**src/rtl/dmem_arbiter_pkg.sv**
```systemverilog
// Shared definitions for the DataMemory user-port arbiter.
//   state_e            : sequencer states (IDLE/ISSUE/WAIT/DONE)
//   GRANT_A / GRANT_B  : grant encoding (A = core data port, B = loader/debug port)
//   ERR_RDATA_DEFAULT  : read data returned by a timed-out read
//   TIMEOUT_DEFAULT    : default WAIT-cycle limit
//   word_addr()        : byte address -> word-aligned DataMemory address
package dmem_arbiter_pkg;

  typedef enum logic [1:0] {
    S_IDLE  = 2'd0,
    S_ISSUE = 2'd1,
    S_WAIT  = 2'd2,
    S_DONE  = 2'd3
  } state_e;

  localparam logic GRANT_A = 1'b0;
  localparam logic GRANT_B = 1'b1;

  localparam logic [31:0] ERR_RDATA_DEFAULT = 32'hDEADBEEF;
  localparam int unsigned TIMEOUT_DEFAULT   = 4096;

  function automatic logic [31:0] word_addr(input logic [31:0] byte_addr);
    return byte_addr & ~32'h3;
  endfunction

endpackage

```
**src/rtl/dmem_arbiter_rr.sv**
```systemverilog
// Two-way round-robin grant for the DataMemory arbiter.
//   clk, rst_x  : clock, synchronous active-low reset
//   req_a/req_b : request levels from port A / port B
//   take        : sequencer accepts the current grant this cycle
//   grant       : combinational choice for the current requests
//   last_grant  : registered winner of the most recent accepted grant
module dmem_rr_arbiter
  import dmem_arbiter_pkg::*;
(
  input  logic clk,
  input  logic rst_x,
  input  logic req_a,
  input  logic req_b,
  input  logic take,
  output logic grant,
  output logic last_grant
);

  logic last_grant_q;
  logic last_grant_d;

  // On a tie the port that did not win last time gets the slot.
  always_comb begin
    grant = last_grant_q;
    if (req_a && req_b) begin
      grant = ~last_grant_q;
    end else if (req_a) begin
      grant = GRANT_A;
    end else if (req_b) begin
      grant = GRANT_B;
    end
  end

  always_comb begin
    last_grant_d = last_grant_q;
    if (take) begin
      last_grant_d = grant;
    end
  end

  // Reset to B so that A wins the first tie.
  always_ff @(posedge clk) begin
    if (!rst_x) begin
      last_grant_q <= GRANT_B;
    end else begin
      last_grant_q <= last_grant_d;
    end
  end

  assign last_grant = last_grant_q;

endmodule

```
**src/rtl/dmem_arbiter.sv**
```systemverilog
// Shares the single DataMemory user port between the core data port (A)
// and a req/ack loader/debug port (B), with round-robin arbitration,
// a completion-timeout watchdog and a core stall-cycle counter.
//   CLK, RST_X            : clock, synchronous active-low reset
//   a_addr/a_oe/a_we/a_wdata -> a_rdata/a_stall : core data port
//   b_req/b_we/b_addr/b_wdata -> b_ack/b_rdata  : port B (ack pulses once)
//   mem_ren/mem_wen/mem_addr/mem_wdata <- mem_rdata/mem_stall : DataMemory
//   err       : sticky timeout flag
//   stall_cnt : saturating count of cycles with a_stall high
module dmem_arbiter
  import dmem_arbiter_pkg::*;
#(
  parameter int unsigned TIMEOUT_CYCLES = TIMEOUT_DEFAULT,
  parameter logic [31:0] ERR_RDATA      = ERR_RDATA_DEFAULT
) (
  input  logic        CLK,
  input  logic        RST_X,
  input  logic [31:0] a_addr,
  input  logic        a_oe,
  input  logic [3:0]  a_we,
  input  logic [31:0] a_wdata,
  output logic [31:0] a_rdata,
  output logic        a_stall,
  input  logic        b_req,
  input  logic        b_we,
  input  logic [31:0] b_addr,
  input  logic [31:0] b_wdata,
  output logic        b_ack,
  output logic [31:0] b_rdata,
  output logic        mem_ren,
  output logic [3:0]  mem_wen,
  output logic [31:0] mem_addr,
  output logic [31:0] mem_wdata,
  input  logic [31:0] mem_rdata,
  input  logic        mem_stall,
  output logic        err,
  output logic [31:0] stall_cnt
);

  localparam int unsigned TCNT_W = (TIMEOUT_CYCLES > 1) ? $clog2(TIMEOUT_CYCLES) : 1;
  localparam logic [TCNT_W-1:0] TCNT_LAST = TCNT_W'(TIMEOUT_CYCLES - 1);

  state_e state_q, state_d;

  logic              cmd_ren_q,   cmd_ren_d;
  logic [3:0]        cmd_wen_q,   cmd_wen_d;
  logic [31:0]       cmd_addr_q,  cmd_addr_d;
  logic [31:0]       cmd_wdata_q, cmd_wdata_d;
  logic              seen_busy_q, seen_busy_d;
  logic [TCNT_W-1:0] tcnt_q,      tcnt_d;
  logic [31:0]       a_rdata_q,   a_rdata_d;
  logic [31:0]       b_rdata_q,   b_rdata_d;
  logic              err_q,       err_d;
  logic [31:0]       stall_cnt_q, stall_cnt_d;

  logic a_req;
  logic take;
  logic grant;
  logic cur_grant;
  logic normal_exit;
  logic timeout_hit;

  assign a_req = a_oe | (|a_we);
  assign take  = (state_q == S_IDLE) && (a_req || b_req);

  dmem_rr_arbiter u_rr (
    .clk        (CLK),
    .rst_x      (RST_X),
    .req_a      (a_req),
    .req_b      (b_req),
    .take       (take),
    .grant      (grant),
    .last_grant (cur_grant)
  );

  // Completion needs a busy cycle first: a low mem_stall right after issue
  // only means the memory has not picked the command up yet.
  assign normal_exit = (state_q == S_WAIT) && !mem_stall && seen_busy_q;
  assign timeout_hit = (state_q == S_WAIT) && !normal_exit && (tcnt_q == TCNT_LAST);

  // ---------------- FSM: state register ----------------
  always_ff @(posedge CLK) begin
    if (!RST_X) begin
      state_q <= S_IDLE;
    end else begin
      state_q <= state_d;
    end
  end

  // ---------------- FSM: next state ----------------
  always_comb begin
    state_d = state_q;
    case (state_q)
      S_IDLE:  if (take) state_d = S_ISSUE;
      S_ISSUE: if (!mem_stall) state_d = S_WAIT;
      S_WAIT:  if (normal_exit || timeout_hit) state_d = S_DONE;
      S_DONE:  state_d = S_IDLE;
      default: state_d = S_IDLE;
    endcase
  end

  // ---------------- FSM: outputs ----------------
  always_comb begin
    mem_ren = 1'b0;
    mem_wen = '0;
    b_ack   = 1'b0;
    a_stall = a_req;
    case (state_q)
      S_ISSUE: begin
        if (!mem_stall) begin
          mem_ren = cmd_ren_q;
          mem_wen = cmd_wen_q;
        end
      end
      S_DONE: begin
        if (cur_grant == GRANT_B) begin
          b_ack = 1'b1;
        end else begin
          a_stall = 1'b0;
        end
      end
      default: ;
    endcase
  end

  // ---------------- datapath next-state ----------------
  always_comb begin
    cmd_ren_d   = cmd_ren_q;
    cmd_wen_d   = cmd_wen_q;
    cmd_addr_d  = cmd_addr_q;
    cmd_wdata_d = cmd_wdata_q;
    seen_busy_d = seen_busy_q;
    tcnt_d      = tcnt_q;
    a_rdata_d   = a_rdata_q;
    b_rdata_d   = b_rdata_q;
    err_d       = err_q;

    case (state_q)
      S_IDLE: begin
        if (take) begin
          if (grant == GRANT_A) begin
            cmd_ren_d   = a_oe;
            cmd_wen_d   = a_we;
            cmd_addr_d  = word_addr(a_addr);
            cmd_wdata_d = a_wdata;
          end else begin
            cmd_ren_d   = ~b_we;
            cmd_wen_d   = {4{b_we}};
            cmd_addr_d  = word_addr(b_addr);
            cmd_wdata_d = b_wdata;
          end
        end
      end
      S_ISSUE: begin
        if (!mem_stall) begin
          seen_busy_d = 1'b0;
          tcnt_d      = '0;
        end
      end
      S_WAIT: begin
        if (mem_stall) begin
          seen_busy_d = 1'b1;
        end
        if (normal_exit) begin
          if (cmd_ren_q) begin
            if (cur_grant == GRANT_A) a_rdata_d = mem_rdata;
            else                      b_rdata_d = mem_rdata;
          end
        end else if (timeout_hit) begin
          err_d = 1'b1;
          if (cmd_ren_q) begin
            if (cur_grant == GRANT_A) a_rdata_d = ERR_RDATA;
            else                      b_rdata_d = ERR_RDATA;
          end
        end else begin
          tcnt_d = tcnt_q + TCNT_W'(1);
        end
      end
      default: ;
    endcase

    stall_cnt_d = stall_cnt_q;
    if (a_stall && (stall_cnt_q != '1)) begin
      stall_cnt_d = stall_cnt_q + 32'd1;
    end
  end

  always_ff @(posedge CLK) begin
    if (!RST_X) begin
      cmd_ren_q   <= 1'b0;
      cmd_wen_q   <= '0;
      cmd_addr_q  <= '0;
      cmd_wdata_q <= '0;
      seen_busy_q <= 1'b0;
      tcnt_q      <= '0;
      a_rdata_q   <= '0;
      b_rdata_q   <= '0;
      err_q       <= 1'b0;
      stall_cnt_q <= '0;
    end else begin
      cmd_ren_q   <= cmd_ren_d;
      cmd_wen_q   <= cmd_wen_d;
      cmd_addr_q  <= cmd_addr_d;
      cmd_wdata_q <= cmd_wdata_d;
      seen_busy_q <= seen_busy_d;
      tcnt_q      <= tcnt_d;
      a_rdata_q   <= a_rdata_d;
      b_rdata_q   <= b_rdata_d;
      err_q       <= err_d;
      stall_cnt_q <= stall_cnt_d;
    end
  end

  assign mem_addr  = cmd_addr_q;
  assign mem_wdata = cmd_wdata_q;
  assign a_rdata   = a_rdata_q;
  assign b_rdata   = b_rdata_q;
  assign err       = err_q;
  assign stall_cnt = stall_cnt_q;

endmodule

```
**config.mk**
```make
export PLATFORM = ihp-sg13g2
export DESIGN_NAME = dmem_arbiter
export DESIGN_NICKNAME = d
export VERILOG_FILES = /design/src/rtl/dmem_arbiter_pkg.sv /design/src/rtl/dmem_arbiter_rr.sv /design/src/rtl/dmem_arbiter.sv
export SDC_FILE = /design/constraint.sdc
export NUM_CORES = 1
export LEC_CHECK = 0
export BUFFER_PORTS_ARGS = -buffer_cell sg13g2_buf_2
export CAP_MARGIN = 20
export CELL_PAD_IN_SITES_DETAIL_PLACEMENT = 0
export CELL_PAD_IN_SITES_GLOBAL_PLACEMENT = 1
export CORE_MARGIN = 25
export CORE_UTILIZATION = 29
export DETAILED_ROUTE_END_ITERATION = 10
export PLACE_DENSITY_LB_ADDON = 0.1
export SLEW_MARGIN = 30
export SYNTH_ARGS = -nofsm -noshare
export SYNTH_HDL_FRONTEND = slang
export SYNTH_HIERARCHICAL = 1
export SYNTH_SLANG_ARGS = --single-unit
```
**constraint.sdc**
```tcl
create_clock -name CLK -period 1.81 [get_ports CLK]
set_input_delay 0 -clock CLK [delete_from_list [all_inputs] [get_ports CLK]]
set_output_delay 0 -clock CLK [all_outputs]
set_load 0.01 [all_outputs]
```
==> results.txt, run 1 <==
The share of post-route cells with drive strength above 1 is 22.3%. In this run the critical register-to-register path is captured at mem_addr[20]. The tree is rooted in a sg13g2_buf_8. Setup violations remaining at the end of the flow were counted as 0. The relative max-transition margin was 83.4%.

For the number of detailed-route iterations in the first pass, the log shows 4. The overall power after layout came out at 11.1 mW. The clock reaches the later pin of the worst-skew pair after 0.38 ns.

After synthesis, the netlist uses 36 different library cells. The maximum vdd drop was 0.00630 V; the total power per unit cell area was 434 nW/um^2. The number of max-fanout violations in the final report came out at 1.

The total length of routed wires was 47200 um; the highest clock rate was 600 MHz. The buffer depth of the longest clock path came out at 3. For this run, the slowest stage of the critical path takes 0.39 ns. The synthesized netlist occupies a cell area of 16800 um^2. Wire length on Metal2: 22800 um. Setup repair after global routing left no endpoint under its margin. Global routing used 7.23% of the available tracks. Across the placement rows, the number of tap cells is 0.

The logs give 29.4% for the initial core utilization and 10100 for the number of global-route vias before repair. The total grt overflow was 0. The register bit count reported by yosys works out to 180.

After synthesis, the mean cell area works out to 15.8 um^2. The number of cells on the worst reg-to-reg path is 9. The count of endpoints failing hold in the final timing report is 0, and the total number of placement rows is 63.

Detailed routing inserted a total of 9191 vias. The final number of max-transition violations is 0. The number of antenna diodes in the final layout is 0. The largest clock skew in the final design is 0.00628 ns.

The portion of the clock cycle consumed by the worst path in the final layout came out at 92.1%. For the detailed placement HPWL, the log shows 37100 um. The worst min-delay path class was input pin to flop. In the post-route analysis, the smallest setup slack over all paths is 0.143 ns. The largest area contributor in the synthesized netlist is sg13g2_dfrbpq_1. The Metal3 wire length is 23700 um, and the critical path buffer and inverter count is 7.

338 I/O pins were placed. The nature of the critical path endpoint is a flop. The number of warnings reported in the yosys synthesis log was 4; the utilization after layout was 44.8%. Required time at the endpoint of the critical path: 2.06 ns. In the routed design, unresolved DRC markers number 0. By startpoint and endpoint, the worst setup path is classified as input pin to flop. The top cell type's share of synthesized area is 52.4%. Using the TritonRoute via totals, the vias-per-cell ratio works out to 5.00.

Source of the worst register-to-register timing path: u_rr/last_grant. The worst hold path begins at mem_rdata[10]. By count the netlist is led by 180 x sg13g2_dfrbpq_1, 140 x sg13g2_a21oi_1, 116 x sg13g2_nor2_1. Compared with the post-synthesis result, the final layout area differs by 52.4%.

The count of buffers inserted at the top-level ports came out at 331. The worst-case hold path end point was b_rdata[10]. The clock tree synthesis step divided the H-tree into 5 levels. The die is 291 um wide. The routability congestion estimate is 0.591, and the hold-critical path depth is 4. The run gives 0 as the buffers inserted during post-CTS setup optimization.

Grouping stages by cell kind, the critical path spends the most delay in buffers and inverters. The Metal4 layer wire length in the routed design was 686 um; the proportion of synthesized chip area in sequential cells was 52.4%. sg13g2_dfrbpq_1 is the most common cell in the netlist.

At the placement stage, the worst setup path has a slack of 0.302 ns. The tools report the global-route wire length before repair as 70700 um. The checks that failed: fanout limit. Across the run, the number of max-cap violations was 0. The register-to-register setup slack is 0.16 ns. The detailed router used layers up to and including Metal4. The reported leakage power is 2120 nW, and the arrival time reported for the critical path endpoint is 1.91 ns. On the final layout, the worst hold slack is 0.205 ns. The run gives 17 as the maximum number of pins on one net before global-route repair.

The routed wire length per instance was 25.7 um. Synthesis produced 1068 cells. Walking the worst path, the cells encountered are dlygate4sd3_1 > buf_2 > nor4_1 > nand2_1 > inv_1 > mux2_1 > buf_8 > buf_1 > buf_2 > a21oi_1 > dlygate4sd3_1 > and2_1 > nor3_1. Flip-flop cell with the highest count after synthesis: sg13g2_dfrbpq_1.

Summed over all failing endpoints, the final setup total negative slack is 0 ns. The chip height works out to 291 um. The slowest stage of the critical path is the sg13g2_dlygate4sd3_1 cell. The slew at the pin closest to its max-slew limit was 0.417 ns; the largest fanout of any net on the critical path was 8. The total die area came out at 84600 um^2. Clock-pin slew was measured on the worst setup and hold paths at 0.03 ns.

For this block, the initial DRC count from the detailed router was 317. The number of antenna violations at the first check in global routing is 0, and the post-layout net count is 1999. After synthesis, the cell types taking the most area are sg13g2_dfrbpq_1 52%, sg13g2_a21oi_1 7.6%, sg13g2_and2_1 5.6%. The run finished, with violations left.

After filler insertion, the fill cell instance count of the layout stands at 3576. Counting the buffers created by CTS gives 49. TritonCTS built the clock tree. Clock tree synthesis found a total of 180 sinks. The core area came out at 57200 um^2. For the finished layout, the period the worst path requires is 1.67 ns. The count of nets left with antenna violations once routing finished came out at 0.

The type of origin of the critical path was an input pin.
[worst max path at each step]
| stage | startpoint | end | slack, ns | cells after the start |
|---|---|---|---|---|
| 2_1_floorplan | stall_cnt[7] | stall_cnt[15] | 0.44 | 8 |
| 3_3_place_gp | state_q[0] | b_rdata[1] | 0.29 | 6 |
| 3_5_place_dp | state_q[0] | b_rdata[1] | 0.30 | 6 |
| 4_1_cts | a_we[1] | mem_addr[28] | 0.07 | 13 |
| 5_1_grt | a_we[1] | mem_wdata[10] | 0.01 | 13 |
| 6_report | a_we[1] | mem_wdata[26] | 0.14 | 13 |
[placed cells by master, fill, tap and decap left out, types with 76 or more instances in the layout]
master                instances
sg13g2_a21oi_1              140
sg13g2_and2_1               104
sg13g2_buf_1                 99
sg13g2_buf_2                346
sg13g2_dfrbpq_1             180
sg13g2_dlygate4sd3_1        172
sg13g2_nor2_1               116
sg13g2_nor3_1                84
sg13g2_o21ai_1               76
sg13g2_tiehi                180
[worst min-delay path: cells and delay by family]
kind	cells	cell delay [ns]
buffers and inverters	2	0.42
AO/OA/AOI/OAI	2	0.10
[final cells by class]
cell class                 count  area (um^2)  area share, %
sequential                   180         8820           34.4
multi-input combinational    735         6890           26.9
timing repair buffer         618         6690           26.1
clock buffer                  49         1500           5.87
tie                          182         1320           5.15
inverter                      63          345           1.34
clock inverter                12         65.3          0.255
[logic make-up after synthesis]
family / after synthesis / synth area share, %
mux: 16 / 1.73
simple gates: 482 / 26.1
compound gates: 235 / 12.9
flops: 180 / 52.4
buf+inv: 150 / 6.55
other cells: 3 / 0.129
xor+xnor: 2 / 0.173
[flip-flops by register name, indices dropped and copies added (netlist names)]
register         cells
tcnt_q              12
err                  1
mem_wdata           32
b_rdata             32
cmd_wen_q            4
state_q              2
cmd_ren_q            1
stall_cnt           32
mem_addr            30
seen_busy_q          1
a_rdata             32
u_rr/last_grant      1
[power by group]
group,internal [mW],switching (mW)
clock,2.64,1.36
sequential,5.65,0.0793
combinational,0.771,0.622
[through the flow]
stage,instances,instance area [um^2]
floorplan,1247,18100
global placement,1606,21200
detailed placement,1606,21200
CTS,1839,25600
global route,1839,25600
finish,1839,25600
[layer usage]
metal   vias to the layer above  global-route usage, %
Metal3                       63                   13.1
Metal1                     5072                      -
Metal2                     4056                   15.9
Metal5                        -                      0
Metal4                        0                  0.161
[repair_timing]
| action | 4_1_cts | 5_1_grt |
|---|---|---|
| hold buffers | 172 | 0 |
| setup endpoints to repair | 0 | 17 |
| gates resized for setup | 0 | 9 |
| hold endpoints to repair | 134 | 0 |
Power figures use the tool's default switching activity.
==> run 2: changes to the inputs <==
--- a/config.mk
+++ b/config.mk
@@ -9,9 +9,9 @@
 export CAP_MARGIN = 20
 export CELL_PAD_IN_SITES_DETAIL_PLACEMENT = 0
 export CELL_PAD_IN_SITES_GLOBAL_PLACEMENT = 1
-export CORE_MARGIN = 25
 export CORE_UTILIZATION = 29
 export DETAILED_ROUTE_END_ITERATION = 10
+export GPL_TIMING_DRIVEN = 1
 export PLACE_DENSITY_LB_ADDON = 0.1
 export SLEW_MARGIN = 30
 export SYNTH_ARGS = -nofsm -noshare
==> run 2 against run 1 <==
- global-route usage grew 0.30 points
- sequential cell count is the same
- largest power group unchanged
- register-to-register slack gained 0.02 ns
- clock skew grew 0.0023 ns
- critical path type unchanged
- clock-buffer cell count is the same
- the run still ends with fanout limit unresolved
- fmax shrank 2.6%
- sequential share of layout area grew 0.17 points
==> results.txt, run 2 (synthesis gave the netlist of run 1 again) <==
The run finished, with violations left. Violated checks: fanout limit (unchanged). The total length of routed wires came out at 44200 um (was 47200 um).

Source of the critical timing path: a_we[1] (unchanged). The tools report the buffers inserted during post-CTS setup optimization as 0 (unchanged). The run gives 0.0396% (was 0.161%) as the global-route track usage on Metal4.

The critical path buffer and inverter count was 7 (unchanged). The type of the setup path with the least slack is input pin to flop (unchanged). Die boundary width: 276 um (was 291 um). The gate family responsible for the most delay along the worst path was buffers and inverters (unchanged). The total die area came out at 76100 um^2 (was 84600 um^2).

The run gives 325 (was 317) as the starting DRC count in detailed routing. The count of max-cap constraint violations came out at 0 (unchanged). The tools report the highest clock rate as 584 MHz (was 600 MHz). The arrival time reported for the critical path endpoint is 1.95 ns (was 1.91 ns). The routability congestion estimate is 0.589 (was 0.591), and the relative max-transition margin is 82.6% (was 83.4%). The total grt overflow is 0 (unchanged), and the clock slew at the register clock pins of the worst setup and hold paths is 0.03 ns (about the same). For the accumulated negative setup slack, the log shows 0 ns (unchanged).

Largest clock skew in the final design: 0.00857 ns (was 0.00628 ns). The combined flip-flop and latch cell area was 8820 um^2 (about the same); the post-layout net count was 1989 (was 1999). The number of antenna diodes was 0 (unchanged).

The tools report the CTS buffer count as 49 (unchanged). The run gives 0 (unchanged) as the detailed-route DRC error count. The count of endpoints failing hold in the final timing report is 0 (unchanged). The most common cell after layout, fill and taps aside was sg13g2_buf_2 (unchanged). The final setup violation count is 0 (unchanged). The number of instances in the placed design is 1603 (was 1606), and the required time at the endpoint of the critical path is 2.05 ns (was 2.06 ns). The cell at the slowest stage of the critical path was sg13g2_dlygate4sd3_1 (unchanged). Global routing usage on Metal3: 13.4% (was 13.1%).

The tools report the area of the multi-input gates as 6890 um^2 (about the same). For the maximum vdd drop, the log shows 0.00503 V (was 0.00630 V). Setup repair after global routing left no endpoint under its margin. The count of filler cells inserted in the layout was 3557 (was 3576); the clock period minus worst slack was 1.71 ns (was 1.67 ns). The largest stage delay on the critical path was 0.41 ns (was 0.39 ns); the count of buffers inserted at the top-level ports was 331 (unchanged). Remaining number of nets flagged by the antenna check after routing: 0 (unchanged).

The tools report the source of the worst register-to-register timing path as u_rr/last_grant (unchanged). The startpoint of the most critical hold path is b_wdata[13] (was mem_rdata[10]). The detailed placement HPWL was 34500 um (was 37100 um). The final worst hold slack is 0.0240 ns (was 0.205 ns), and the number of top-level design ports is 338 (unchanged). Worst-path cell chain: dlygate4sd3_1 > buf_2 > nor4_2 > nand2_1 > inv_1 > mux2_1 > buf_8 > buf_1 > buf_1 > a21oi_1 > dlygate4sd3_1 > and2_1 > nor3_1 (was dlygate4sd3_1 > buf_2 > nor4_1 > nand2_1 > inv_1 > mux2_1 > buf_8 > buf_1 > buf_2 > a21oi_1 > dlygate4sd3_1 > and2_1 > nor3_1). The detailed-route via count came out at 9219 (was 9191).

TritonCTS built the clock tree. Most frequent cells in the layout: 344 x sg13g2_buf_2, 180 x sg13g2_tiehi, 179 x sg13g2_dfrbpq_1 (was 346 x sg13g2_buf_2, 180 x sg13g2_dfrbpq_1, 180 x sg13g2_tiehi). The post-route non-filler standard cell count is 1829 (was 1839), and the number of detailed-route iterations in the first pass is 4 (unchanged). The buffer depth of the longest clock path is 3 (unchanged). The run gives 180 (unchanged) as the clock sink total.

The number of max-fanout violations in the final report is 1 (unchanged), and the core area is 57300 um^2 (was 57200 um^2). The tools report the reported leakage power as 2140 nW (was 2120 nW). The number of global-route vias before repair was 9921 (was 10100). The number of vias per cell after detailed routing came out at 5.04 (was 5.00). The portion of the clock cycle consumed by the worst path in the final layout was 94.6% (was 92.1%). The chip height was 276 um (was 291 um); the routed wire length per instance was 24.2 um (was 25.7 um).

The maximum number of pins on one net before global-route repair is 17 (unchanged). The run gives 0 (unchanged) as the number of antenna violations at the first check in global routing. For the Metal2 usage in global routing, the log shows 17.0% (was 15.9%). Post-placement cell area: 21200 um^2 (about the same). The total power per unit cell area was 434 nW/um^2 (about the same); the initial core utilization was 29.4% (about the same).

The worst min-delay path class was input pin to flop (unchanged). The clock insertion delay at the later pin of the skew report is 0.38 ns (about the same). The busiest metal layer after global routing is Metal2 (unchanged).

All-layer global routing usage: 7.53% (was 7.23%). The run gives 0 (unchanged) as the well tap count. The nature of the critical path endpoint was a flop (unchanged).

The final number of max-transition violations is 0 (unchanged), and the share of post-route cells with drive strength above 1 is 22.4% (was 22.3%). The type of origin of the critical path was an input pin (unchanged). The H-tree level count is 5 (unchanged), and the largest fanout of any net on the critical path is 7 (was 8). The global-route wire length before repair was 66800 um (was 70700 um); the total number of placement rows was 63 (unchanged). The slew at the pin closest to its max-slew limit works out to 0.436 ns (was 0.417 ns). The final cell area excluding filler cells came out at 25500 um^2 (was 25600 um^2). The root buffer selected by CTS is sg13g2_buf_8 (unchanged). The area growth from synthesis to layout was 51.7% (was 52.4%).
## run 2: final cells by class
cell class / instances / share of cell area (%)
tie: 182 / 5.18
inverter: 63 / 1.35
clock inverter: 12 / 0.256
sequential: 180 / 34.6
clock buffer: 49 / 5.90
timing repair buffer: 608 / 25.7
multi-input combinational: 735 / 27.0
## run 2: worst paths after layout
check,to,slack (ns),depth (start not counted)
worst max register to register,mem_addr[22],0.18,9
worst min-delay path,mem_wdata[13],0.02,4
worst min register to register,b_rdata[9],0.28,2
worst max-delay path,mem_addr[22],0.1,13
## run 2: routing by layer
layer	routed length [um]	up-vias
Metal1	-	5063
Metal4	284	0
Metal5	0	-
Metal2	22300	4098
Metal3	21600	58
## run 2: through the flow
| step | setup slack [ns] | util [%] | power (mW) |
|---|---|---|---|
| global route | 0.00582 | 44.5 | 11.5 |
| global placement | 0.316 | 37.1 | 6.82 |
| floorplan | 0.441 | - | 6.33 |
| finish | 0.0980 | 44.5 | 11.1 |
| CTS | 0.0182 | 44.5 | 11.2 |
| detailed placement | 0.286 | 37.1 | 6.82 |
## run 2: power breakdown
group | switching [mW] | total (mW) | internal [mW]
clock | 1.34 | 3.99 | 2.64
combinational | 0.608 | 1.36 | 0.752
sequential | 0.0808 | 5.73 | 5.65
total | 2.03 | 11.1 | 9.04
## run 2: worst register-to-register path: stages, from the launching register on
cell and delay (ns):
sg13g2_dfrbpq_2 0.23, sg13g2_mux2_1 0.21, sg13g2_buf_8 0.10, sg13g2_buf_1 0.11
sg13g2_buf_1 0.14, sg13g2_nor2b_1 0.09, sg13g2_a21oi_1 0.06, sg13g2_dlygate4sd3_1 0.41
sg13g2_and2_1 0.08, sg13g2_nor3_1 0.07
## run 2: repair_timing
action,4_1_cts,5_1_grt
endpoints found under the hold margin,134,0
hold buffers,165,0
setup endpoints to repair,0,43
gates resized for setup,0,5
==> run 3: changes to the inputs <==
--- a/config.mk
+++ b/config.mk
@@ -9,6 +9,7 @@
 export CAP_MARGIN = 20
 export CELL_PAD_IN_SITES_DETAIL_PLACEMENT = 0
 export CELL_PAD_IN_SITES_GLOBAL_PLACEMENT = 1
+export CORE_ASPECT_RATIO = 1.4
 export CORE_UTILIZATION = 29
 export DETAILED_ROUTE_END_ITERATION = 10
 export GPL_TIMING_DRIVEN = 1
==> run 3 against run 2 <==
- the flow still finishes with violations (fanout limit)
- sequential power about the same
- non-clock buffer count decreased by 52
- highest routed layer unchanged
- critical path depth decreased by 5
- clock-buffer cell count unchanged
- register-to-register slack got worse by 0.04 ns
==> results.txt, run 3 (synthesis gave the netlist of run 1 again) <==
Portion of the clock cycle consumed by the worst path in the final layout: 92.5% (was 94.6%). Total die area: 76300 um^2 (was 76100 um^2). The cell at the slowest stage of the critical path was sg13g2_dlygate4sd3_1 (unchanged). The chip height was 320 um (was 276 um). The flow ran to the end, but the final reports show violations. The run gives 21600 um (about the same) as the Metal3 wire length. Worst-path cell chain: buf_1 > nand2b_1 > nor2_1 > nand2_2 > buf_1 > o21ai_1 > dlygate4sd3_1 > a21oi_1 (was dlygate4sd3_1 > buf_2 > nor4_2 > nand2_1 > inv_1 > mux2_1 > buf_8 > buf_1 > buf_1 > a21oi_1 > dlygate4sd3_1 > and2_1 > nor3_1).

The tools report the post-placement cell area as 21300 um^2 (was 21200 um^2). The utilization after layout was 44.2% (was 44.5%). The wire length on Metal2 was 22600 um (was 22300 um). The run gives 9546 (was 9921) as the number of global-route vias before repair.

The tools report the accumulated negative setup slack as 0 ns (unchanged). The number of vias per cell after detailed routing works out to 4.98 (was 5.04). The run gives 0.30 ns (was 0.38 ns) as the clock insertion delay at the later pin of the skew report. Setup repair after global routing left no endpoint under its margin. The required time at the endpoint of the critical path was 1.98 ns (was 2.05 ns). The reported leakage power is 2170 nW (was 2140 nW).

The relative contribution of sequential cells to total power came out at 46.0% (was 51.7%). The type of the setup path with the least slack was flop to flop (was input pin to flop). The number of antenna violations at the first check in global routing is 0 (unchanged). For the reported net switching power, the log shows 2.22 mW (was 2.03 mW). The logs give 0 (unchanged) for the well tap count and 303 (was 325) for the starting DRC count in detailed routing. The final setup violation count was 0 (unchanged); the setup slack after placement was 0.247 ns (was 0.286 ns). The number of detailed-route iterations in the first pass came out at 4 (unchanged). The tools report the nature of the critical path endpoint as a flop (unchanged). Count of buffers inserted at the top-level ports: 331 (unchanged). Violated checks: fanout limit (unchanged).

The maximum vdd drop came out at 0.00547 V (was 0.00503 V). The largest stage delay on the critical path was 0.38 ns (was 0.41 ns); the CTS buffer count was 49 (unchanged). The type of origin of the critical path is a flop (was an input pin).

Most common cell after layout, fill and taps aside: sg13g2_buf_2 (unchanged). The tools report the highest clock rate as 597 MHz (was 584 MHz). The design internal power is 10.2 mW (was 9.04 mW), and the final number of max-transition violations is 0 (unchanged).

Arrival time reported for the critical path endpoint: 1.85 ns (was 1.95 ns). The post-route non-filler standard cell count came out at 1777 (was 1829). The remaining number of nets flagged by the antenna check after routing is 0 (unchanged), and the initial core utilization is 29.2% (was 29.4%). The share of post-route cells with drive strength above 1 is 23.9% (was 22.4%), and the relative max-transition margin is 81.8% (was 82.6%). The logs give 0 (unchanged) for the count of endpoints failing hold in the final timing report and 0 (unchanged) for the detailed-route DRC error count. For the buffer depth of the longest clock path, the log shows 3 (unchanged). For the proportion of power drawn by combinational gates, the log shows 9.9% (was 12.3%). The Metal4 layer wire length in the routed design is 174 um (was 284 um), and the detailed placement HPWL is 35300 um (was 34500 um). The area growth from synthesis to layout was 51.3% (was 51.7%); the final cell area excluding filler cells was 25400 um^2 (was 25500 um^2).

The run gives 1937 (was 1989) as the post-layout net count. The clock slew at the register clock pins of the worst setup and hold paths was 0.02 ns (was 0.03 ns); the all-layer global routing usage was 7.65% (was 7.53%). The root buffer selected by CTS is sg13g2_buf_16 (was sg13g2_buf_8). The total grt overflow was 0 (unchanged). The logs give 1603 (unchanged) for the number of instances in the placed design and 17 (unchanged) for the maximum number of pins on one net before global-route repair. The detailed-route via count came out at 8858 (was 9219).

The worst min-delay path class is input pin to flop (unchanged). The run gives 0.136 ns (was 0.0980 ns) as the setup slack of the critical path after layout. The run gives 44400 um (was 44200 um) as the total length of routed wires. The run gives 44.0% (was 36.0%) as the part of the power in the clock network.

For the count of max-cap constraint violations, the log shows 0 (unchanged). The tools report the number of top-level design ports as 338 (unchanged). TritonCTS built the clock tree.

The global-route wire length before repair is 66500 um (was 66800 um), and the largest clock skew in the final design is 0.00673 ns (was 0.00857 ns). The critical path buffer and inverter count was 3 (was 7); the H-tree level count was 5 (unchanged). The slew at the pin closest to its max-slew limit is 0.456 ns (was 0.436 ns). Most frequent cells in the layout: 351 x sg13g2_buf_2, 180 x sg13g2_dfrbpq_1, 180 x sg13g2_tiehi (was 344 x sg13g2_buf_2, 180 x sg13g2_tiehi, 179 x sg13g2_dfrbpq_1). The die boundary width was 239 um (was 276 um); the routability congestion estimate was 0.583 (was 0.589). The clock sink total was 180 (unchanged); the total power per unit cell area was 489 nW/um^2 (was 434 nW/um^2). The total number of placement rows is 75 (was 63). The largest fanout of any net on the critical path was 8 (was 7). Dominant cell type by count on the critical path: sg13g2_buf_1. The number of antenna diodes is 0 (unchanged). The gate family responsible for the most delay along the worst path is buffers and inverters (unchanged).

Clock period minus worst slack: 1.67 ns (was 1.71 ns). The number of max-fanout violations in the final report is 1 (unchanged). For the core area, the log shows 57600 um^2 (was 57300 um^2). The routed wire length per instance works out to 25.0 um (was 24.2 um). The switching part of the total is 17.8% (was 18.3%).
==> run 3: changes by cell type in the layout (fill, tap and decap cells not counted), moves of 5 or more <==
cell / before / now
sg13g2_dlygate4sd3_1: 165 / 110
sg13g2_buf_16: 16 / 49
sg13g2_buf_8: 35 / 5
sg13g2_buf_1: 97 / 85
sg13g2_buf_2: 344 / 351
sg13g2_buf_4: 0 / 5
==> run 3: power by group through the flow <==
stage / registers [mW] / logic, mW / clock network (mW)
global placement: 5.77 / 1.07 / 0
global route: 5.75 / 1.38 / 5.75
finish: 5.73 / 1.24 / 5.48
detailed placement: 5.78 / 1.06 / 0
CTS: 5.74 / 1.24 / 5.58
floorplan: 5.79 / 0.544 / 0
==> run 3: final timing paths <==
| check | endpoint | startpoint | slack (ns) | depth (start not counted) |
|---|---|---|---|---|
| max | a_rdata[3] | state_q[1] | 0.14 | 8 |
| min reg2reg | a_rdata[23] | a_rdata[23] | 0.28 | 2 |
| min | mem_addr[15] | b_addr[15] | 0.02 | 4 |
| max reg2reg | a_rdata[3] | state_q[1] | 0.14 | 8 |
==> run 3: worst register-to-register path, delay by kind of cell (launching register included) <==
family,cells,stage delay (ns)
buf+inv,3,0.71
flops,1,0.21
simple gates,3,0.49
compound gates,2,0.14
==> run 3: metal layers <==
metal	up-vias	share of wire, %	global-route usage, %
Metal4	0	0.39	0
Metal1	4952	-	-
Metal3	33	49	13.3
Metal5	-	0	0
Metal2	3873	51	17.7
==> run 3: area by class of cell <==
class | instances | area (um^2)
flip-flops and latches | 180 | 8820
clock buffers | 49 | 2220
multi-input cells | 735 | 6890
tie cells | 182 | 1320
clock inverters | 12 | 65.3
repair buffers | 556 | 5790
fillers | 3578 | 32100
inverters | 63 | 345
==> run 3: repair_timing <==
action / 4_1_cts / 5_1_grt
hold endpoints to repair: 118 / 0
setup buffers: 0 / 3
setup endpoints to repair: 0 / 19
hold buffers: 110 / 0
gates resized for setup: 0 / 2
==> run 3: per-stage QoR <==
stage               hold slack [ns]  total power [mW]
floorplan                    0.0654              6.33
CTS                        0.000356              12.6
finish                       0.0172              12.5
detailed placement            0.220              6.84
global route                 0.0116              12.9
global placement              0.218              6.83
